**src/rtl/wbs_pkg.sv**
```systemverilog
// Shared register offsets and bit positions for the Wishbone GPIO/timer peripheral.
package wbs_pkg;

    localparam logic [2:0] REG_ID      = 3'd0;
    localparam logic [2:0] REG_SCRATCH = 3'd1;
    localparam logic [2:0] REG_GPO     = 3'd2;
    localparam logic [2:0] REG_GPI     = 3'd3;
    localparam logic [2:0] REG_STATUS  = 3'd4;
    localparam logic [2:0] REG_CTRL    = 3'd5;
    localparam logic [2:0] REG_TCOUNT  = 3'd6;
    localparam logic [2:0] REG_TCMP    = 3'd7;

    localparam int CTRL_RUN = 30;
    localparam int CTRL_TIE = 31;
    localparam int STAT_TMR = 31;

endpackage

```
**src/rtl/wbs_gpi_sync.sv**
```systemverilog
// Two-flop synchronizer for the general-purpose inputs plus a rising-edge pulse
// derived from the synchronized value.
module wbs_gpi_sync #(
    parameter int GPI_W = 8
) (
    input  logic             clk,
    input  logic             rst,
    input  logic [GPI_W-1:0] gpi,
    output logic [GPI_W-1:0] sync,
    output logic [GPI_W-1:0] rise
);

    logic [GPI_W-1:0] meta_q, meta_d;
    logic [GPI_W-1:0] sync_q, sync_d;
    logic [GPI_W-1:0] prev_q, prev_d;

    always_comb begin
        meta_d = gpi;
        sync_d = meta_q;
        prev_d = sync_q;
    end

    always_ff @(posedge clk) begin
        if (rst) begin
            meta_q <= '0;
            sync_q <= '0;
            prev_q <= '0;
        end else begin
            meta_q <= meta_d;
            sync_q <= sync_d;
            prev_q <= prev_d;
        end
    end

    assign sync = sync_q;
    assign rise = sync_q & ~prev_q;

endmodule

```
**src/rtl/wbs_gpio_timer.sv**
```systemverilog
// Wishbone responder with scratch, GPIO, W1C edge status, a compare-match timer
// and a registered level interrupt.
module wbs_gpio_timer
    import wbs_pkg::*;
#(
    parameter int          GPI_W = 8,
    parameter int          GPO_W = 8,
    parameter logic [31:0] ID    = 32'h5742_0001
) (
    input  logic             clk,
    input  logic             rst,
    input  logic [14:0]      adr_i,
    input  logic [31:0]      dat_i,
    input  logic             we_i,
    input  logic             stb_i,
    output logic [31:0]      dat_o,
    output logic             ack_o,
    input  logic [GPI_W-1:0] gpi,
    output logic [GPO_W-1:0] gpo,
    output logic             irq
);

    localparam logic [31:0] GPI_MASK  = 32'((33'd1 << GPI_W) - 33'd1);
    localparam logic [31:0] STAT_MASK = GPI_MASK | (32'd1 << STAT_TMR);
    localparam logic [31:0] CTRL_MASK = GPI_MASK | (32'd1 << CTRL_RUN) | (32'd1 << CTRL_TIE);

    logic [GPI_W-1:0] gpi_sync, gpi_rise;

    logic             ack_q, ack_d;
    logic [31:0]      dat_q, dat_d;
    logic [GPO_W-1:0] gpo_q, gpo_d;
    logic [31:0]      scratch_q, scratch_d;
    logic [31:0]      status_q, status_d;
    logic [31:0]      ctrl_q, ctrl_d;
    logic [31:0]      tcount_q, tcount_d;
    logic [31:0]      tcmp_q, tcmp_d;
    logic             irq_q, irq_d;

    logic        xfer, wr_en, match, wr_tcount;
    logic [2:0]  reg_sel;
    logic [31:0] rd_data;
    logic        unused_adr;

    wbs_gpi_sync #(.GPI_W(GPI_W)) u_sync (
        .clk  (clk),
        .rst  (rst),
        .gpi  (gpi),
        .sync (gpi_sync),
        .rise (gpi_rise)
    );

    assign reg_sel    = adr_i[2:0];
    assign xfer       = stb_i & ~ack_q;
    assign wr_en      = xfer & we_i;
    assign wr_tcount  = wr_en && (reg_sel == REG_TCOUNT);
    assign match      = ctrl_q[CTRL_RUN] && (tcount_q == tcmp_q);
    assign unused_adr = ^adr_i[14:3];

    always_comb begin
        rd_data = '0;
        case (reg_sel)
            REG_ID:      rd_data = ID;
            REG_SCRATCH: rd_data = scratch_q;
            REG_GPO:     rd_data = 32'(gpo_q);
            REG_GPI:     rd_data = 32'(gpi_sync);
            REG_STATUS:  rd_data = status_q;
            REG_CTRL:    rd_data = ctrl_q;
            REG_TCOUNT:  rd_data = tcount_q;
            REG_TCMP:    rd_data = tcmp_q;
            default:     rd_data = '0;
        endcase
    end

    always_comb begin
        ack_d     = stb_i & ~ack_q;
        dat_d     = dat_q;
        gpo_d     = gpo_q;
        scratch_d = scratch_q;
        status_d  = status_q;
        ctrl_d    = ctrl_q;
        tcount_d  = tcount_q;
        tcmp_d    = tcmp_q;

        if (xfer) dat_d = rd_data;

        if (wr_en) begin
            case (reg_sel)
                REG_SCRATCH: scratch_d = dat_i;
                REG_GPO:     gpo_d     = dat_i[GPO_W-1:0];
                REG_STATUS:  status_d  = status_q & ~dat_i;
                REG_CTRL:    ctrl_d    = dat_i & CTRL_MASK;
                REG_TCMP:    tcmp_d    = dat_i;
                default:     ;
            endcase
        end

        // Set events are applied after the W1C so a coincident edge or match wins.
        status_d[GPI_W-1:0] = status_d[GPI_W-1:0] | gpi_rise;

        // A bus write to TCOUNT overrides counting and suppresses the match flag.
        if (wr_tcount) begin
            tcount_d = dat_i;
        end else if (ctrl_q[CTRL_RUN]) begin
            if (match) begin
                tcount_d           = '0;
                status_d[STAT_TMR] = 1'b1;
            end else begin
                tcount_d = tcount_q + 32'd1;
            end
        end

        status_d = status_d & STAT_MASK;

        irq_d = (|(status_q[GPI_W-1:0] & ctrl_q[GPI_W-1:0]))
              | (status_q[STAT_TMR] & ctrl_q[CTRL_TIE]);
    end

    always_ff @(posedge clk) begin
        if (rst) begin
            ack_q     <= 1'b0;
            dat_q     <= '0;
            gpo_q     <= '0;
            scratch_q <= '0;
            status_q  <= '0;
            ctrl_q    <= '0;
            tcount_q  <= '0;
            tcmp_q    <= '0;
            irq_q     <= 1'b0;
        end else begin
            ack_q     <= ack_d;
            dat_q     <= dat_d;
            gpo_q     <= gpo_d;
            scratch_q <= scratch_d;
            status_q  <= status_d;
            ctrl_q    <= ctrl_d;
            tcount_q  <= tcount_d;
            tcmp_q    <= tcmp_d;
            irq_q     <= irq_d;
        end
    end

    assign ack_o = ack_q;
    assign dat_o = dat_q;
    assign gpo   = gpo_q;
    assign irq   = irq_q;

endmodule
```
**config.mk**
```make
export PLATFORM = ihp-sg13g2
export DESIGN_NAME = wbs_gpio_timer
export DESIGN_NICKNAME = d
export VERILOG_FILES = /design/src/rtl/wbs_pkg.sv /design/src/rtl/wbs_gpi_sync.sv /design/src/rtl/wbs_gpio_timer.sv
export SDC_FILE = /design/constraint.sdc
export NUM_CORES = 1
export LEC_CHECK = 0
export CAP_MARGIN = 25
export CELL_PAD_IN_SITES_DETAIL_PLACEMENT = 0
export CELL_PAD_IN_SITES_GLOBAL_PLACEMENT = 1
export CORE_MARGIN = 20
export CORE_UTILIZATION = 40
export CTS_CLUSTER_SIZE = 6
export DETAILED_ROUTE_END_ITERATION = 8
export DONT_BUFFER_PORTS = 1
export PLACE_DENSITY_LB_ADDON = 0.1
export RECOVER_POWER = 50
export SLEW_MARGIN = 20
export SYNTH_ARGS = -nofsm -noshare
export SYNTH_HDL_FRONTEND = slang
export SYNTH_SLANG_ARGS = --single-unit
export TNS_END_PERCENT = 10
```
**constraint.sdc**
```tcl
create_clock -name clk -period 3.52 [get_ports clk]
set_clock_uncertainty 0.1 [all_clocks]
set_input_delay 0.176 -clock clk [delete_from_list [all_inputs] [get_ports clk]]
set_output_delay 0.176 -clock clk [all_outputs]
set_load 0.02 [all_outputs]
```
==> run_results.csv, run 1 <==
group,metric,value,unit
synthesis,ys_seq_area_share,50.0,%
synthesis,syn_inst,1104,
synthesis,synth_flop_cell,"dfrbpq_1",
power_and_ir_drop,p_total,5.18,mW
worst_setup_path,r2r_cells,7,
sta,rsz0062_at_grt,"false",
layout,antenna_cells,0,
run,cap_violations,0,
worst_setup_path,crit_type,"reg -> reg",
worst_setup_path,cp-end-kind,"flop",
synthesis,avgSynthCellArea,16.1,um^2
synthesis,synth_area,17700,um^2
sta,period_share,68.7,%
die,num_tap_cells,0,
worst_setup_path,crit_fanout,8,
sta,slew_viol_final,0,
die,std_cell_rows,54,
clock_tree,h-tree-depth,5,
placement,placed_area,18400,um^2
worst_setup_path,cp_slowest_cell,"nor3_1",
grt,grt_pass1_vias,8366,
grt,antenna_found_initial,0,
drt,drtPass1Iterations,5,
placement,gp_congestion,0.493,
drt,postRouteAntennaNets,0,
synthesis,synth_seq_cells,181,
placement,hpwl,29.2,mm
drt,drt-initial-drc-count,394,
power_and_ir_drop,vdd_drop_max,0.00719,V
clock_tree,cts_setup_buffers,0,
grt,grt.overflow.total,0,
layout,drive_gt1_share,4.06,%
die,dieHeight,251,um
hold_path,worstHoldPathCells,3,
power_and_ir_drop,internal_power,4.31,mW
power_and_ir_drop,combPwrFrac,4.6,%
layout,final_util,49.3,%
worst_setup_path,critPathLaunchType,"flop",
worst_setup_path,slowest_delay,0.67,ns
placement,pre_cts_ws,1.36,ns
clock_tree,clk_pin_slew_worst_paths,0.03,ns
die,design.core.area,42900,um^2
sta,drv_fanout,1,
placement,dp.cells,1232,
clock_tree,numCtsBuffers,49,
drt,vias_per_cell,5.95,
power_and_ir_drop,p_leak,1460,nW
drt,finalWirelength,42.6,mm
clock_tree,cts_tree,"built",
synthesis,synth_top_cell_area_share,50.0,%
clock_tree,clk_latency,0.38,ns
power_and_ir_drop,swShare,16.8,%
die,start_util,41.3,%
sta,setup_viol,0,
sta,hold_slack,-0.0224,ns
synthesis,synthTopCellsByArea,"dfrbpq_1 (50%), nand2_1 (8.2%), a21oi_1 (6.1%)",
layout,layoutNonFillerInstCount,1380,
worst_setup_path,worstPathArrival,2.58,ns
hold_path,hold_path_class,"in -> reg",
die,dieArea,62800,um^2
layout,area_growth_syn_to_layout,19.4,%
clock_tree,clk_root_buffer_cell,"buf_8",
grt,grt_max_degree,169,
run_status,status,"finished with violations",
sta,worstMarginPinSlew,0.765,ns
power_and_ir_drop,power.density,245,nW/um^2
sta,slew_headroom,69.5,%
synthesis,yosysWarningCount,1,
worst_setup_path,cp_cell_sequence,"nand3b_1 > nor3_1 > buf_1 > buf_1 > nand2_1 > a21oi_1 > dlygate4sd3_1",
grt,grt_pass1_wl,62.9,mm
grt,track_usage,8.93,%
power_and_ir_drop,p_sw,0.869,mW
power_and_ir_drop,p_seq_share,55.8,%
run_status,failed_checks,"hold timing, fanout limit",
synthesis,synthDistinctLibCells,35,
worst_setup_path,cp.required,3.68,ns
drt,avgRoutedWirePerCell,30.9,um
layout,fin_area,21200,um^2
sta,fmax,414,MHz
sta,finalSetupTns,0,ns
drt,route.vias.total,8206,
synthesis,yosys.area.top_type,"dfrbpq_1",
die,die_x,251,um
sta,fin_crit,2.42,ns
die,ios,101,
drt,drc,0,
clock_tree,clock_sinks,181,
worst_setup_path,cpMostUsedCell,"buf_1",
layout,fin_nets,1430,
power_and_ir_drop,clkPwrFrac,39.5,%
placement,port_buffers,0,
clock_tree,clockBufferDepth,3,
sta,hold_viol,5,
sta,setup_slack,1.10,ns
synth_stat cells, drive strengths merged (5+ instances only):
master	number
o21ai	29
dfrbpq	181
xor2	5
nand3	42
and2	7
nand2b	28
nand2	201
nor2	76
a22oi	21
buf	115
a221oi	37
nor4	14
mux4	6
xnor2	47
nor3	45
a21oi	119
and3	8
mux2	22
nand4	25
inv	30
nor2b	34
power groups by stage:
stage | combinational, mW | clock, mW | sequential (mW)
2_1_floorplan | 0.158 | 0 | 2.90
3_3_place_gp | 0.155 | 0 | 2.92
3_5_place_dp | 0.156 | 0 | 2.92
4_1_cts | 0.237 | 2.07 | 2.89
5_1_grt | 0.270 | 2.17 | 2.89
6_report | 0.240 | 2.05 | 2.89
placed cells by master, fill, tap and decap left out, drive strengths merged:
cell	Yosys	final
nand2	201	201
dfrbpq	181	181
tiehi	1	181
buf	115	140
a21oi	119	119
nor2	76	76
dlygate4sd3	0	60
xnor2	47	47
nor3	45	45
nand3	42	42
inv	30	41
a221oi	37	37
nor2b	34	34
o21ai	29	29
nand2b	28	28
nand4	25	25
mux2	22	22
a22oi	21	21
nor4	14	14
and3	8	8
and2	7	7
mux4	6	6
xor2	5	5
nand3b	3	3
a21o	3	3
and4	2	2
or3	2	2
or2	1	1
state kept, by name, indices dropped and copies added (netlist names), 8 cells and up:
name and flops:
gpo 8, ctrl_q 10, status_q 9, u_sync.prev_q 8, tcount_q 32, u_sync.sync 8
u_sync.meta_q 8, dat_o 32, scratch_q 32, tcmp_q 32
critical path, delay by kind of cell, from the launching register on:
| family | cells | cell delay, ns |
|---|---|---|
| and+or+nand+nor | 3 | 1.02 |
| buffers and inverters | 3 | 0.88 |
| AOI/OAI and AO/OA | 1 | 0.07 |
| DFF | 1 | 0.23 |
layout make-up:
type                            instances  area, um^2
Clock buffer                           49        1500
Inverter                               30         163
Tie cell                              181        1310
Clock inverter                         11        59.9
Timing Repair Buffer                  151        1640
Multi-Input combinational cell        777        7610
Sequential cell                       181        8870
Fill cell                            2508       21800
metal layers:
metal,up-vias,routed length [um],track usage [%]
Metal1,4291,-,-
Metal2,3779,22900,22.4
Metal3,136,18800,14.2
Metal4,0,904,0
Metal5,-,0,0
cells by family (layout without fill, tap and decap cells):
logic type | count (synthesis) | count (layout) | share of synthesized area [%]
other | 1 | 181 | 0.0409
AO/OA/AOI/OAI | 209 | 209 | 12.1
multiplexers | 28 | 28 | 3.55
AND/OR/NAND/NOR | 488 | 488 | 23.0
flip-flops | 181 | 181 | 50.0
buffers and inverters | 145 | 241 | 7.01
XOR/XNOR | 52 | 52 | 4.26
worst paths after layout:
path	startpoint	to	slack, ns
worst max-delay path	ack_o	tcount_q[25]	1.10
worst min-delay path	adr_i[0]	dat_o[25]	-0.02
worst max register to register	ack_o	tcount_q[25]	1.10
worst min register to register	u_sync.meta_q[3]	u_sync.sync[3]	0.16
repair_timing:
action / CTS / global route
hold endpoints to repair: 181 / 0
gates resized for setup: 0 / 0
hold buffers: 60 / 0
Note: power is estimated with default switching activity, not from simulation.
==> run 2: changes to the inputs <==
Clock period 3.52 ns to 2.4 ns, I/O delays scaled along.
==> run 2 against run 1 <==
The run still ends with hold timing, fanout limit unresolved. Global-route usage rose by 0.56 points. Critical path depth is 2 higher. Combinational power up 55%. First-iteration DRC count rose by 9.1%. Critical endpoint is now tcount_q[0].
==> run_results.csv, run 2 (synthesis results as in run 1) <==
group,metric,value,unit
layout,antenna_cells,0,
placement,port_buffers,0,
drt,route.vias.total,8655,
clock_tree,clock_sinks,181,
power_and_ir_drop,power.density,336,nW/um^2
drt,metal2_length,24.2,mm
layout,area_growth_syn_to_layout,28.3,%
layout,drive_gt1_share,4.40,%
clock_tree,clk_root_buffer_cell,"buf_8",
sta,slew_viol_final,0,
clock_tree,clk_latency,0.38,ns
die,design.core.area,42900,um^2
grt,grt_max_degree,98,
sta,finalSetupTns,0,ns
drt,drtPass1Iterations,4,
hold_path,hold_path_class,"in -> reg",
clock_tree,clk_pin_slew_worst_paths,0.03,ns
die,start_util,41.3,%
layout,fillCellCount,2454,
sta,slew_headroom,77.7,%
worst_setup_path,worstPathArrival,2.40,ns
layout,fin_nets,1526,
drt,avgRoutedWirePerCell,30.7,um
clock_tree,cts_setup_buffers,0,
die,std_cell_rows,54,
run,cap_violations,0,
grt,track_usage,9.49,%
drt,drc,0,
die,num_tap_cells,0,
sta,setup_viol,0,
layout,final_cell_mix,"nand2_1 (201), dfrbpq_1 (181), tiehi (181)",
clock_tree,h-tree-depth,5,
worst_setup_path,critPathLaunchType,"flop",
die,dieArea,62800,um^2
sta,hold_viol,13,
worst_setup_path,crit_type,"reg -> reg",
run_status,status,"finished with violations",
sta,fmax,446,MHz
sta,rsz0062_at_grt,"true",
grt,grt.overflow.total,0,
sta,hold_slack,-0.0321,ns
sta,worstMarginPinSlew,0.559,ns
worst_setup_path,cp.required,2.56,ns
grt,grt_pass1_wl,67.1,mm
run_status,failed_checks,"hold timing, fanout limit",
die,dieHeight,251,um
clock_tree,numCtsBuffers,49,
layout,layout_commonest_cell,"nand2_1",
grt,antenna_found_initial,0,
sta,period_share,93.4,%
power_and_ir_drop,vdd_drop_max,0.0118,V
sta,fin_crit,2.24,ns
clock_tree,cts_tree,"built",
drt,dr_wl_metal3,20.0,mm
sta,drv_fanout,1,
power_and_ir_drop,p_leak,1390,nW
die,die_x,251,um
drt,finalWirelength,45.4,mm
die,ios,101,
drt,drt-initial-drc-count,430,
drt,metal4_length,1.17,mm
clock_tree,clockBufferDepth,3,
layout,final_util,53.0,%
drt,postRouteAntennaNets,0,
grt,grt_pass1_vias,8902,
placement,hpwl,29.3,mm
drt,vias_per_cell,5.86,
worst_setup_path,cp-end-kind,"flop",
worst_setup_path,crit_fanout,7,
placement,gp_congestion,0.490,
run 2: critical path: stages (launching register included):
cell and delay [ns]:
dfrbpq_1 0.28, xnor2_1 0.17, nand3_1 0.10, nor4_1 0.26, nand4_1 0.36, buf_1 0.19
buf_1 0.14, nand3b_1 0.07, a221oi_1 0.07, dlygate4sd3_1 0.39
run 2: repair_timing:
action | CTS | global route
endpoints found under the hold margin | 181 | 1
resized for setup | 0 | 1
hold buffers | 151 | 2
setup endpoints to repair | 0 | 2
run 2: routing by layer:
metal   vias up  global-route usage, %  part of all wire (%)
Metal3      149                   14.8                    44
Metal4        0                  0.321                   2.6
Metal5        -                      0                     0
Metal1     4480                      -                     -
Metal2     4026                   23.8                    53
run 2: final cells by class:
class / instances / area, um^2 / share of cell area [%]
Multi-Input combinational cell: 777 / 7620 / 33.5
Inverter: 30 / 163 / 0.718
Clock buffer: 49 / 1500 / 6.61
Timing Repair Buffer: 247 / 3230 / 14.2
Clock inverter: 11 / 59.9 / 0.263
Sequential cell: 181 / 8870 / 39.0
Tie cell: 181 / 1310 / 5.77
run 2: path summary, 6_finish.rpt:
check,endpoint,cells past startpoint,slack [ns],startpoint
worst max-delay path,tcount_q[0],9,0.16,tcount_q[16]
worst min-delay path,dat_o[19],3,-0.03,adr_i[0]
worst max register to register,tcount_q[0],9,0.16,tcount_q[16]
worst min register to register,u_sync.sync[1],1,0.16,u_sync.meta_q[1]
run 2: through the flow:
step                cell area (um^2)  setup WS, ns  hold WS, ns  instances  power [mW]
floorplan                      19000          1.02        0.110       1284        4.49
global placement               18600         0.547        0.111       1245        4.51
detailed placement             18600         0.565        0.112       1245        4.51
CTS                            22600        0.0162      0.00442       1456        7.66
global route                   22800      -0.00344       0.0363       1476        7.85
finish                         22800         0.160      -0.0321       1476        7.64
run 2: report_power, final:
part | internal (mW) | total [mW] | switching (mW)
Sequential | 4.18 | 4.24 | 0.0607
Combinational | 0.166 | 0.373 | 0.207
Clock | 1.99 | 3.03 | 1.03
==> run 3: changes to the inputs <==
Settings changed: CORE_MARGIN 20 to 25, CTS_CLUSTER_SIZE 6 to 7, PLACE_DENSITY set to 0.65, PLACE_DENSITY_LB_ADDON 0.1 to not set.
==> run 3 against run 2 <==
The run still ends with hold timing, fanout limit unresolved. Critical path depth fell by 3. Design area rose by 0.13%. Sequential cell count did not move. Utilization fell by 0.78 points. Combinational power rose by 2%. Sequential power barely moved. Via count rose by 0.40%. Register-to-register slack got worse by 0.098 ns. Clock power barely moved. First-iteration DRC count rose by 4.7%. Sequential share of layout area barely moved. Die area rose by 8.1%.
==> run_results.csv, run 3 (synthesis results as in run 1) <==
group,metric,value,unit
die,start_util,40.7,%
sta,worstMarginPinSlew,0.714,ns
clock_tree,numCtsBuffers,49,
sta,finalSetupTns,0,ns
layout,final_cell_mix,"nand2_1 (201), dfrbpq_1 (181), tiehi (181)",
sta,hold_slack,-0.0313,ns
worst_setup_path,r2r_cells,6,
run,cap_violations,0,
placement,port_buffers,0,
layout,antenna_cells,0,
clock_tree,clock_sinks,181,
sta,slew_headroom,71.5,%
sta,period_share,97.4,%
drt,postRouteAntennaNets,0,
layout,area_growth_syn_to_layout,28.5,%
clock_tree,cts-resized-gates,0,
clock_tree,clk_pin_slew_worst_paths,0.03,ns
drt,drt-initial-drc-count,450,
drt,finalWirelength,46.1,mm
layout,drive_gt1_share,3.92,%
hold_path,hold_path_class,"in -> reg",
sta,fin_crit,2.34,ns
run_status,failed_checks,"hold timing, fanout limit",
grt,grt.overflow.total,0,
power_and_ir_drop,vdd_drop_max,0.00561,V
power_and_ir_drop,p_total,7.64,mW
sta,slew_viol_final,0,
die,design.core.area,43600,um^2
die,dieArea,67900,um^2
worst_setup_path,cp-end-kind,"flop",
clock_tree,h-tree-depth,5,
die,ios,101,
worst_setup_path,reg2reg_slack,0.06,ns
layout,fin_nets,1529,
drt,drc,0,
run_status,status,"finished with violations",
clock_tree,cts_tree,"built",
worst_setup_path,cp_cell_sequence,"nand3b_1 > nor3_1 > nand2_1 > dlygate4sd3_1 > a21oi_1 > dlygate4sd3_1",
drt,vias_per_cell,5.88,
sta,drv_fanout,1,
worst_setup_path,crit_fanout,6,
layout,fillCellCount,2532,
worst_setup_path,crit_type,"reg -> reg",
grt,antenna_found_initial,0,
die,dieHeight,261,um
sta,rsz0062_at_grt,"true",
clock_tree,clk_root_buffer_cell,"buf_8",
sta,fmax,428,MHz
worst_setup_path,slowest_delay,0.63,ns
placement,hpwl,29.9,mm
hold_path,min_from,"adr_i[0]",
die,die_x,261,um
worst_setup_path,cp.required,2.56,ns
sta,hold_viol,6,
worst_setup_path,worstPathArrival,2.50,ns
grt,grt_pass1_wl,66.5,mm
grt,grt_pass1_vias,8845,
worst_setup_path,critPathLaunchType,"flop",
die,num_tap_cells,0,
clock_tree,clk_latency,0.39,ns
worst_setup_path,reg2reg_to,"gpo[0]",
clock_tree,clockBufferDepth,3,
layout,layout_commonest_cell,"nand2_1",
power_and_ir_drop,power.density,336,nW/um^2
hold_path,min_to,"dat_o[9]",
hold_path,worstHoldPathCells,4,
sta,setup_viol,0,
worst_setup_path,r2r_start,"ack_o",
die,std_cell_rows,55,
worst_setup_path,cpMostUsedCell,"dlygate4sd3_1",
drt,avgRoutedWirePerCell,31.2,um
power_and_ir_drop,p_leak,1420,nW
grt,grt_max_degree,100,
drt,drtPass1Iterations,5,
worst_setup_path,cp_slowest_cell,"nor3_1",
grt,track_usage,8.56,%
placement,gp_congestion,0.471,
drt,route.vias.total,8690,
[run 3: cell types whose count changed in the layout (fill, tap and decap cells not counted), sizes merged]
cell | before | now
dlygate4sd3 | 153 | 159
buf | 143 | 140
[run 3: how the worst max path moves through the flow]
stage | from | endpoint | slack, ns | cells after the start
floorplan | tcount_q[20] | tcount_q[28] | 1.02 | 7
global placement | tcount_q[5] | tcount_q[3] | 0.47 | 7
detailed placement | tcount_q[5] | tcount_q[3] | 0.47 | 7
CTS | rst | tcount_q[28] | 0.005 | 5
global route | ack_o | gpo[0] | -0.04 | 6
finish | ack_o | gpo[0] | 0.06 | 6
[run 3: cell type report]
cell class	count	area, um^2	area share [%]
clock buffers	49	1500	6.60
clock inverters	11	59.9	0.263
inverters	30	163	0.717
multi-input cells	777	7610	33.4
flip-flops and latches	181	8870	38.9
tie cells	181	1310	5.77
repair buffers	250	3260	14.3
[run 3: timing repair]
item,in CTS,in global routing
endpoints found under the setup margin,0,14
hold buffers,150,9
setup buffers,0,1
endpoints found under the hold margin,181,12
[run 3: report_power, final]
| part | switching [mW] | internal (mW) |
|---|---|---|
| Combinational | 0.213 | 0.169 |
| Clock | 1.03 | 1.99 |
| Sequential | 0.0609 | 4.18 |
[run 3: stage by stage]
step                      util (%)  std cells  cell area [um^2]  setup WS [ns]
after detailed placement      42.4       1240             18500          0.469
after CTS                     51.6       1450             22500        0.00481
after floorplan                  -       1284             19000           1.02
after global routing          52.2       1479             22800        -0.0372
final                         52.2       1479             22800         0.0613
after global placement        42.4       1240             18500          0.472
[run 3: worst max-delay path: cells and delay by family, from the launching register on]
kind	cells	cell delay (ns)
AOI/OAI and AO/OA	1	0.07
buffers and inverters	2	0.79
and+or+nand+nor	3	1.02
DFF	1	0.25
[run 3: layer usage]
layer | global-route usage [%] | up-vias | wire length (um)
Metal1 | - | 4487 | -
Metal2 | 21.5 | 4033 | 24800
Metal3 | 13.5 | 168 | 20300
Metal4 | 0.0378 | 2 | 1020
Metal5 | 0 | - | 19
